==> config.mk <==
export PLATFORM = asap7
export DESIGN_NAME = pci_target_burst
export DESIGN_NICKNAME = d
export VERILOG_FILES = /design/src/rtl/pci_pkg.sv /design/src/rtl/pci_tgt_mem.sv /design/src/rtl/pci_target_burst.sv
export SDC_FILE = /design/constraint.sdc
export NUM_CORES = 1
export LEC_CHECK = 0
export ABC_AREA = 1
export BUFFER_PORTS_ARGS = -buffer_cell BUFx2_ASAP7_75t_R
export CAP_MARGIN = 25
export CORE_MARGIN = 1
export CORE_UTILIZATION = 30
export CORNER = BC
export DETAILED_ROUTE_END_ITERATION = 16
export SLEW_MARGIN = 40
export SYNTH_ARGS = -nofsm -noshare
export SYNTH_HDL_FRONTEND = slang
export SYNTH_SLANG_ARGS = --single-unit
==> constraint.sdc <==
# times in ps, capacitances in fF
create_clock -name clk -period 295 [get_ports clk]
set_clock_uncertainty 15 [all_clocks]
set_input_delay 29.5 -clock clk [delete_from_list [all_inputs] [get_ports clk]]
set_output_delay 29.5 -clock clk [all_outputs]
set_load 2 [all_outputs]
==> src/rtl/pci_pkg.sv <==
// Shared definitions for the PCI burst target: bus commands, target FSM states, parity helper.
// No logic of its own; pure declarations.
// Imported by pci_target_burst and pci_tgt_mem.
package pci_pkg;

  localparam logic [3:0] CMD_RD = 4'h6;
  localparam logic [3:0] CMD_WR = 4'h7;

  typedef enum logic [2:0] {IDLE, WAIT, DATA, STOP, TURN} tgt_state_t;

  // Widest {ad, cbe} vector the parity helper accepts; narrower buses are zero-extended.
  localparam int PAR_MAX_W = 160;

  // Even parity across a zero-extended vector; zero padding does not change the result.
  function automatic logic calc_parity(input logic [PAR_MAX_W-1:0] v);
    return ^v;
  endfunction

endpackage

==> src/rtl/pci_tgt_mem.sv <==
// Purpose: DEPTH x DATA_W target memory with per-byte write enables.
// Latency: write commits on the clock edge; read data registered, valid one edge after rd_en.
// Backpressure: none; caller gates rd_en/wr_en, rd_dat holds when rd_en is low.
module pci_tgt_mem
  import pci_pkg::*;
#(
  parameter int DATA_W = 32,
  parameter int DEPTH  = 16,
  parameter int BE_W   = DATA_W / 8,
  parameter int IDX_W  = $clog2(DEPTH)
) (
  input  logic              clk,
  input  logic              rst,
  input  logic              wr_en,
  input  logic [IDX_W-1:0]  wr_idx,
  input  logic [DATA_W-1:0] wr_dat,
  input  logic [BE_W-1:0]   wr_be,
  input  logic              rd_en,
  input  logic [IDX_W-1:0]  rd_idx,
  output logic [DATA_W-1:0] rd_dat
);

  logic [DATA_W-1:0] mem [DEPTH];

  // Byte-lane write; contents survive reset on purpose.
  always_ff @(posedge clk) begin
    if (wr_en) begin
      for (int b = 0; b < BE_W; b++) begin
        if (wr_be[b]) mem[wr_idx][b*8 +: 8] <= wr_dat[b*8 +: 8];
      end
    end
  end

  // Registered read port; cleared by reset so the bus sees zero after an abort.
  always_ff @(posedge clk) begin
    if (rst)        rd_dat <= '0;
    else if (rd_en) rd_dat <= mem[rd_idx];
  end

endmodule

==> src/rtl/pci_target_burst.sv <==
// Purpose: PCI-style burst memory target with window decode, wait states and disconnect (STOP).
// Latency: DEVSEL one edge after the address phase, TRDY after WAIT_STATES more; 1 word per transfer.
// Backpressure: irdy high holds the data phase; target disconnects at window end or MAX_BURST.
// Optional parity (par_in/par_out/par_oe/perr) is built when PCI_TGT_PARITY_EN is defined.
module pci_target_burst
  import pci_pkg::*;
#(
  parameter int          DATA_W      = 32,
  parameter int          DEPTH       = 16,
  parameter logic [31:0] BASE_ADDR   = 32'h0000_0100,
  parameter int          WAIT_STATES = 0,
  parameter int          MAX_BURST   = 16
) (
  input  logic                clk,
  input  logic                rst,
  input  logic                frame,
  input  logic                irdy,
  input  logic [DATA_W-1:0]   ad_in,
  input  logic [DATA_W/8-1:0] cbe_in,
  output logic [DATA_W-1:0]   ad_out,
  output logic                ad_oe,
  output logic                devsel_out,
  output logic                trdy_out,
  output logic                stop_out,
  output logic                ctl_oe,
  output logic                busy
`ifdef PCI_TGT_PARITY_EN
  ,
  input  logic                par_in,
  output logic                par_out,
  output logic                par_oe,
  output logic                perr
`endif
);

  localparam int          BE_W    = DATA_W / 8;
  localparam int          IDX_W   = $clog2(DEPTH);
  localparam int          SHIFT   = $clog2(BE_W);
  localparam int          CNT_W   = $clog2(MAX_BURST + 1);
  localparam logic [31:0] LIMIT   = BASE_ADDR + 32'(DEPTH * BE_W);
  localparam logic [2:0]  WS_LAST = 3'(WAIT_STATES - 1);

  tgt_state_t       state, state_nxt;
  logic             frame_q;
  logic             is_rd;
  logic [IDX_W-1:0] idx;
  logic [CNT_W-1:0] xfer_cnt;
  logic [CNT_W:0]   cnt_inc;
  logic [2:0]       ws_cnt;

  logic [31:0]      addr;
  logic [IDX_W-1:0] addr_idx;
  logic             cmd_ok, hit, xfer, at_limit, idx_end;
  logic             wr_en, rd_en;
  logic [IDX_W-1:0] rd_idx;

  assign addr     = ad_in[31:0];
  assign addr_idx = IDX_W'((addr - BASE_ADDR) >> SHIFT);
  assign cmd_ok   = (cbe_in[3:0] == CMD_RD) || (cbe_in[3:0] == CMD_WR);
  // Falling frame only counts while idle, so mid-access glitches cannot start a second access.
  assign hit      = (state == IDLE) && !frame && frame_q && cmd_ok &&
                    (addr >= BASE_ADDR) && (addr < LIMIT);
  assign xfer     = (state == DATA) && !irdy;
  assign idx_end  = (idx == IDX_W'(DEPTH - 1));
  assign cnt_inc  = {1'b0, xfer_cnt} + 1'b1;
  assign at_limit = idx_end || (cnt_inc == (CNT_W+1)'(MAX_BURST));

  assign wr_en  = xfer && !is_rd && !rst;
  // Prefetch the next word on each read transfer so it is on the bus for the following phase.
  assign rd_en  = (hit && (cbe_in[3:0] == CMD_RD)) || (xfer && is_rd && !idx_end);
  assign rd_idx = hit ? addr_idx : idx + 1'b1;

  // State register.
  always_ff @(posedge clk) begin
    if (rst) state <= IDLE;
    else     state <= state_nxt;
  end

  // Next state and bus control outputs; a final phase (frame high) beats a disconnect.
  always_comb begin
    state_nxt  = state;
    ctl_oe     = 1'b0;
    devsel_out = 1'b1;
    trdy_out   = 1'b1;
    stop_out   = 1'b1;
    ad_oe      = 1'b0;
    busy       = 1'b0;
    case (state)
      IDLE: if (hit) state_nxt = (WAIT_STATES > 0) ? WAIT : DATA;
      WAIT: if (ws_cnt == WS_LAST) state_nxt = DATA;
      DATA: begin
        if (xfer) begin
          if (frame)         state_nxt = TURN;
          else if (at_limit) state_nxt = STOP;
        end
      end
      STOP: if (frame) state_nxt = TURN;
      TURN: state_nxt = IDLE;
      default: state_nxt = IDLE;
    endcase
    if (state != IDLE) begin
      ctl_oe = 1'b1;
      busy   = 1'b1;
    end
    if (state inside {WAIT, DATA, STOP}) begin
      devsel_out = 1'b0;
      ad_oe      = is_rd;
    end
    if (state == DATA) trdy_out = 1'b0;
    if (state == STOP) stop_out = 1'b0;
  end

  // Access bookkeeping: start index, direction, wait-state and transfer counters.
  always_ff @(posedge clk) begin
    if (rst) begin
      frame_q  <= 1'b1;
      is_rd    <= 1'b0;
      idx      <= '0;
      xfer_cnt <= '0;
      ws_cnt   <= '0;
    end else begin
      frame_q <= frame;
      if (hit) begin
        is_rd    <= (cbe_in[3:0] == CMD_RD);
        idx      <= addr_idx;
        xfer_cnt <= '0;
        ws_cnt   <= '0;
      end else begin
        if (state == WAIT) ws_cnt <= ws_cnt + 3'd1;
        if (xfer) begin
          idx      <= idx_end ? idx : idx + 1'b1;
          xfer_cnt <= cnt_inc[CNT_W-1:0];
        end
      end
    end
  end

  pci_tgt_mem #(
    .DATA_W (DATA_W),
    .DEPTH  (DEPTH)
  ) u_mem (
    .clk    (clk),
    .rst    (rst),
    .wr_en  (wr_en),
    .wr_idx (idx),
    .wr_dat (ad_in),
    .wr_be  (cbe_in),
    .rd_en  (rd_en),
    .rd_idx (rd_idx),
    .rd_dat (ad_out)
  );

`ifdef PCI_TGT_PARITY_EN
  logic wr_chk;
  logic wr_par;

  // Parity trails its data phase by one cycle; write errors are sticky until reset.
  always_ff @(posedge clk) begin
    if (rst) begin
      par_out <= 1'b0;
      par_oe  <= 1'b0;
      perr    <= 1'b0;
      wr_chk  <= 1'b0;
      wr_par  <= 1'b0;
    end else begin
      par_out <= calc_parity(PAR_MAX_W'({ad_out, cbe_in}));
      par_oe  <= ad_oe;
      wr_chk  <= wr_en;
      wr_par  <= calc_parity(PAR_MAX_W'({ad_in, cbe_in}));
      if (wr_chk && (par_in != wr_par)) perr <= 1'b1;
    end
  end
`endif

endmodule
[Word level (Yosys, flattened, before mapping)]
Memories as Yosys holds them, arrays and structs flattened. A register that Yosys moved wholly into a read port is not among the register bits.
Cells that the tools add are included.
Storage, ports and cells
  memories kept: 1
  register bits after elaboration: 17
  word-level logic and storage cells: 81
  input port bits: 40
  output and inout bits: 38
  bits in writable memories: 512
Operators by class
  reductions and logical operators: 26
  $add $sub $neg: 4
  equal/unequal tests: 14
  muxes and demuxes: 28
  order comparisons: 2
Memories
  u_mem.mem: depth 16, bits a word 32, rd ports 1, clocked after Yosys merged registers in 1, wr ports 1, RTL line pci_tgt_mem.sv:23  | logic [DATA_W-1:0] mem [DEPTH];
Operators by type and width (number)
  >= comparator 32 x 9 -> 1 bit (second input constant): 1
  < comparator 32 x 9 -> 1 bit (second input constant): 1
  2-to-1 mux 3 bit: 6
  2-to-1 mux 1 bit: 17
  2-to-1 mux 4 bit: 4
  one-hot mux 3 bit (4 select lines): 1
  logical AND 1 bit: 11
  inequality test 2 bit (second input constant): 5
  equality test 4 x 3 -> 1 bit (second input constant): 2
  adder 5 x 1 -> 6 bit (second input constant): 1
  equality test 3 x 2 -> 1 bit (second input constant): 2
  equality test 6 x 5 -> 1 bit (second input constant): 1
  nonzero test 3 bit: 2
  subtractor 6 x 1 -> 6 bit (second input constant): 1
  logical NOT 1 bit: 5
  AND reduction 5 bit: 1
  adder 4 x 1 -> 4 bit (second input constant): 1
  equality test 4 bit (second input constant): 1
  adder 3 x 1 -> 3 bit (second input constant): 1
  equality test 3 x 1 -> 1 bit (second input constant): 1
  equality test 3 bit (second input constant): 1
  logical NOT 3 bit: 1
  logical OR 1 bit: 3
  inequality test 3 bit (second input constant): 1
  3 further kinds: 3

[Longest topological paths before layout]
  word-level depth: 8
  mapped depth: 16
  gate-level depth less buffers: 14

[Hierarchy]
A second synthesis with hierarchy kept.
Second synthesis, totals
  cells, all modules: 3398
  area, all modules: 427.544 µm²
Modules (own cells, without submodules)
  pci_tgt_mem: area an instance 405.805 µm², cells an instance 3210, sequential area each 158.630 µm², instances 1
  pci_target_burst: area an instance 21.739 µm², cells an instance 188, sequential area each 4.957 µm², instances 1

[Worst setup path before layout]
OpenSTA, ideal clock, no wires.
  path kind: register -> register
  from: reg state[1]
  to: reg u_mem.rd_dat[11] (read register of u_mem.mem)
  period minus slack after synthesis: 283.5 ps
  buffers on the path: 2
  library setup time: 15.2 ps
  required time: 264.8 ps
  setup slack: 11.5 ps
  arrival: 253.2 ps
  stages on the path, launching flop included: 14
  path through: DFFHQNx1 AND2x4 NAND2x2 NOR3x2 INVx3 NOR2x2 NAND2x1 NAND2x2 BUFx6f BUFx2 OAI21x1 NAND3x1 AOI21x1 AOI21x1
On the way
  word-level cells in the longest chain between the ends: 8
  elaborated cells on any way between the ends: 13
  those cells by class: eq/ne (1); mux (1); reduce/logical (11)
Ends and longest elaborated chain
  from (decl): RTL line pci_target_burst.sv:43  | tgt_state_t state, state_nxt;
  from (signal assigned): RTL line pci_target_burst.sv:76  | else state <= state_nxt;
  logical NOT 3 bit: RTL line pci_target_burst.sv:61  | assign hit = (state == IDLE) && !frame && frame_q && cmd_ok &&
  logical AND 1 bit (4 in a row): RTL line pci_target_burst.sv:61
  logical AND 1 bit: RTL line pci_target_burst.sv:62  | (addr >= BASE_ADDR) && (addr < LIMIT);
  logical AND 1 bit: RTL line pci_target_burst.sv:70  | assign rd_en = (hit && (cbe_in[3:0] == CMD_RD)) || (xfer && is_rd && !idx_end);
  logical OR 1 bit: RTL line pci_target_burst.sv:70
  to (decl): RTL line pci_tgt_mem.sv:20  | output logic [DATA_W-1:0] rd_dat
Parallel ways exist; a longest one is shown, timed or not.
A chain may end at the register's enable or synchronous reset.

[Worst setup path after layout]
  from: reg frame_q
  to: reg u_mem.rd_dat[31] (read register of u_mem.mem)
On the way
  word-level cells in the longest chain between the ends: 6
  elaborated cells on any way between the ends: 7
  those cells by class: mux (1); reduce/logical (6)
Ends and longest elaborated chain
  from (decl): RTL line pci_target_burst.sv:44  | logic frame_q;
  from (signal assigned): RTL line pci_target_burst.sv:122  | frame_q <= frame;
  logical AND 1 bit (*) (3 in a row): RTL line pci_target_burst.sv:61
  logical AND 1 bit (*): RTL line pci_target_burst.sv:62
  logical AND 1 bit: RTL line pci_target_burst.sv:70
  logical OR 1 bit: RTL line pci_target_burst.sv:70
Mark *: on every way between the ends. The rest lies on a longest branch, timed or not.

==> impl_metrics.json <==
{
  "rsz0062_at_grt": "true",
  "pre_cts_ws_ps": -13.1,
  "crit_path_cell_trace": "NOR2x1 -> NAND2x1 -> NOR2x1 -> INVx1 -> NOR2x1 -> BUFx3 -> BUFx3 -> AOI21x1 -> BUFx6f -> BUFx6f -> OA21x2 -> OAI21x1 -> NAND3x1 -> AOI21x1 -> AOI21x1",
  "first_global_vias": 25700,
  "nets": 3725,
  "cap_viol_max_count": 0,
  "finalPower_mw": 9.10,
  "grt_max_degree": 35,
  "startpoint_type": "register",
  "final_util": 0.342,
  "die_w_um": 39.4,
  "syn-num-nets": 3431,
  "powerDensity_nw_per_um2": 19100,
  "num_rows": 138,
  "cts_buffer_depth": 3,
  "post_dp_cell_area_um2": 448,
  "cts_tree": "built",
  "fin_cells": 4054,
  "hold_viol_final": 0,
  "wire_per_inst_um": 2.55,
  "core_area_um2": 1390,
  "wl_um": 10300,
  "max-slew-margin-rel": 0.645,
  "area_delta_synth_final_pct": 13.3,
  "clk_pin_slew_ps": 21,
  "syn_avg_cell_area_um2": 0.124,
  "ys_top_cells_by_area": "DFFHQNx1 39%, NOR2x1 15%, AO21x1 9.9%",
  "placed_cells": 3843,
  "critical_path_class": "register to register",
  "final_max_slew_viol_count": 0,
  "hold_ws_ps": 4.34,
  "min-delay-start": "ad_in[4]",
  "synth_top_area_frac": 0.389,
  "grt_pass1_wl_um": 15200,
  "power_leakage_nw": 329,
  "place.gp.congestion": 0.560,
  "synth_cell_types": 37,
  "n_antenna_cell": 0,
  "setup_viol": 0,
  "drtPass1Iterations": 4,
  "cp_top_family": "buffers and inverters",
  "critPathBufInv": 5,
  "yosys-top-cells-count": "729 x NOR2x1, 561 x DFFHQNx1, 474 x AO21x1",
  "ios": 78,
  "r2r-start": "frame_q$_SDFF_PP1_",
  "status": "completed",
  "drtIter0Drc": 496,
  "clk_latency_ps": 82,
  "portBuffers": 77,
  "min_path_type": "input port to register",
  "synthArstFlopShare": 0,
  "setup_tns_ps": 0,
  "clock-sinks": 561,
  "synthCells": 3391,
  "fmax_mhz": 3430,
  "crit_path_top_delay_cell": "DFFHQNx1",
  "endpoint_kind": "register",
  "yosysMostFrequentCell": "NOR2x1",
  "crit_arrival_ps": 344,
  "route.detailed.drc": 0,
  "route.vias.total": 29100,
  "design_area_um2": 476,
  "synth.cell_area_um2": 421,
  "period_share": 0.989,
  "critPathMaxStageDelay_ps": 38,
  "timing.final.ws_setup_ps": 3.28,
  "critPathMaxFanout": 9,
  "start_util": 0.302,
  "dieArea_um2": 1560,
  "layout-drive-gt1-share": 0.206,
  "gr-total-overflow": 0,
  "track_usage": 0.0775,
  "ant_nets": 0,
  "cts_made_buffers": 30,
  "tightest_slew_ps": 114,
  "synth_flop_cell": "DFFHQNx1",
  "ir_worst_vdd_uv": 8960,
  "worstSetupStartpoint": "frame_q$_SDFF_PP1_",
  "cts-root-buf": "BUFx8",
  "ys_seq_area_frac": 0.389,
  "synth_top_area_cell": "DFFHQNx1",
  "finalCriticalPeriod_ps": 292,
  "die_h_um": 39.4,
  "dp_hpwl_um": 6950,
  "yosysWarnings": 1,
  "cp_data_required_time_ps": 347,
  "htreeDepth": 1,
  "vias_per_cell": 7.17,
  "ys_seq_elements": 561
}
-- repair_timing --
action	in CTS	in global routing
resized for setup	0	62
hold buffers	133	0
setup buffers	0	15
hold endpoints to repair	481	0
setup endpoints to repair	0	35
-- report_power, final --
group / switching (mW) / internal (mW)
logic: 1.84 / 1.40
registers: 0.192 / 3.34
clock network: 1.05 / 1.27
-- cell usage in the layout (no fill, tap or decap), types with 8 or more instances in the layout --
master / synthesis / final
BUFx3: 70 / 136
BUFx16f: 0 / 28
INVx1: 312 / 312
NAND2x1: 238 / 236
OA21x2: 116 / 116
DFFHQNx1: 561 / 561
AOI21x1: 256 / 256
NAND3x1: 97 / 96
BUFx6f: 7 / 124
AO21x1: 474 / 474
INVx3: 3 / 8
BUFx2: 148 / 216
BUFx12f: 0 / 15
AND2x2: 68 / 65
AND3x1: 29 / 29
AND2x4: 5 / 8
OAI21x1: 237 / 237
BUFx4f: 6 / 13
OR4x1: 8 / 8
NOR2x1: 729 / 728
-- worst paths after layout --
kind              slack [ps]  depth (start not counted)                             to
setup / recovery           3                         15  u_mem.rd_dat[31]$_SDFFE_PP0P_
hold / removal             4                          5     u_mem.mem[13][4]$_DFFE_PP_
setup reg to reg           3                         15  u_mem.rd_dat[31]$_SDFFE_PP0P_
hold reg to reg           30                          2      u_mem.mem[7][9]$_DFFE_PP_
-- cells by family after synthesis --
family / count (synthesis) / share of synthesized area
buffers and inverters: 555 / 0.0790
AND/OR/NAND/NOR: 1186 / 0.266
AO/OA/AOI/OAI: 1086 / 0.264
flip-flops: 561 / 0.389
XOR/XNOR: 3 / 0.00114
-- routing by layer --
metal | track usage | wire (um) | vias up
M6 | 0 | 0 | 0
M5 | 0.00718 | 104 | 0
M3 | 0.154 | 4860 | 1195
M2 | 0.201 | 4510 | 16300
M1 | - | - | 11500
M4 | 0.0141 | 856 | 105
M7 | 0 | 0 | -
-- worst min-delay path: stages --
cell and delay (ps):
BUFx2 10, BUFx2 12, BUFx2 15, BUFx2 23, AO21x1 20
-- sequential cells by signal, summed over array words and instances, names as in the netlist --
register / cells
xfer_cnt: 5
idx: 4
frame_q: 1
state: 3
ws_cnt: 3
u_mem.mem: 512
is_rd: 1
u_mem.rd_dat: 32
-- cell type report --
| class | count | area [um^2] |
|---|---|---|
| clock buffer | 49 | 13.1 |
| clock inverter | 6 | 0.481 |
| fill | 6426 | 916 |
| inverter | 322 | 14.5 |
| multi-input combinational | 2275 | 224 |
| sequential | 561 | 164 |
| tap | 346 | 10.1 |
| timing repair buffer | 495 | 50.3 |
(Power assumes the default switching activity.)
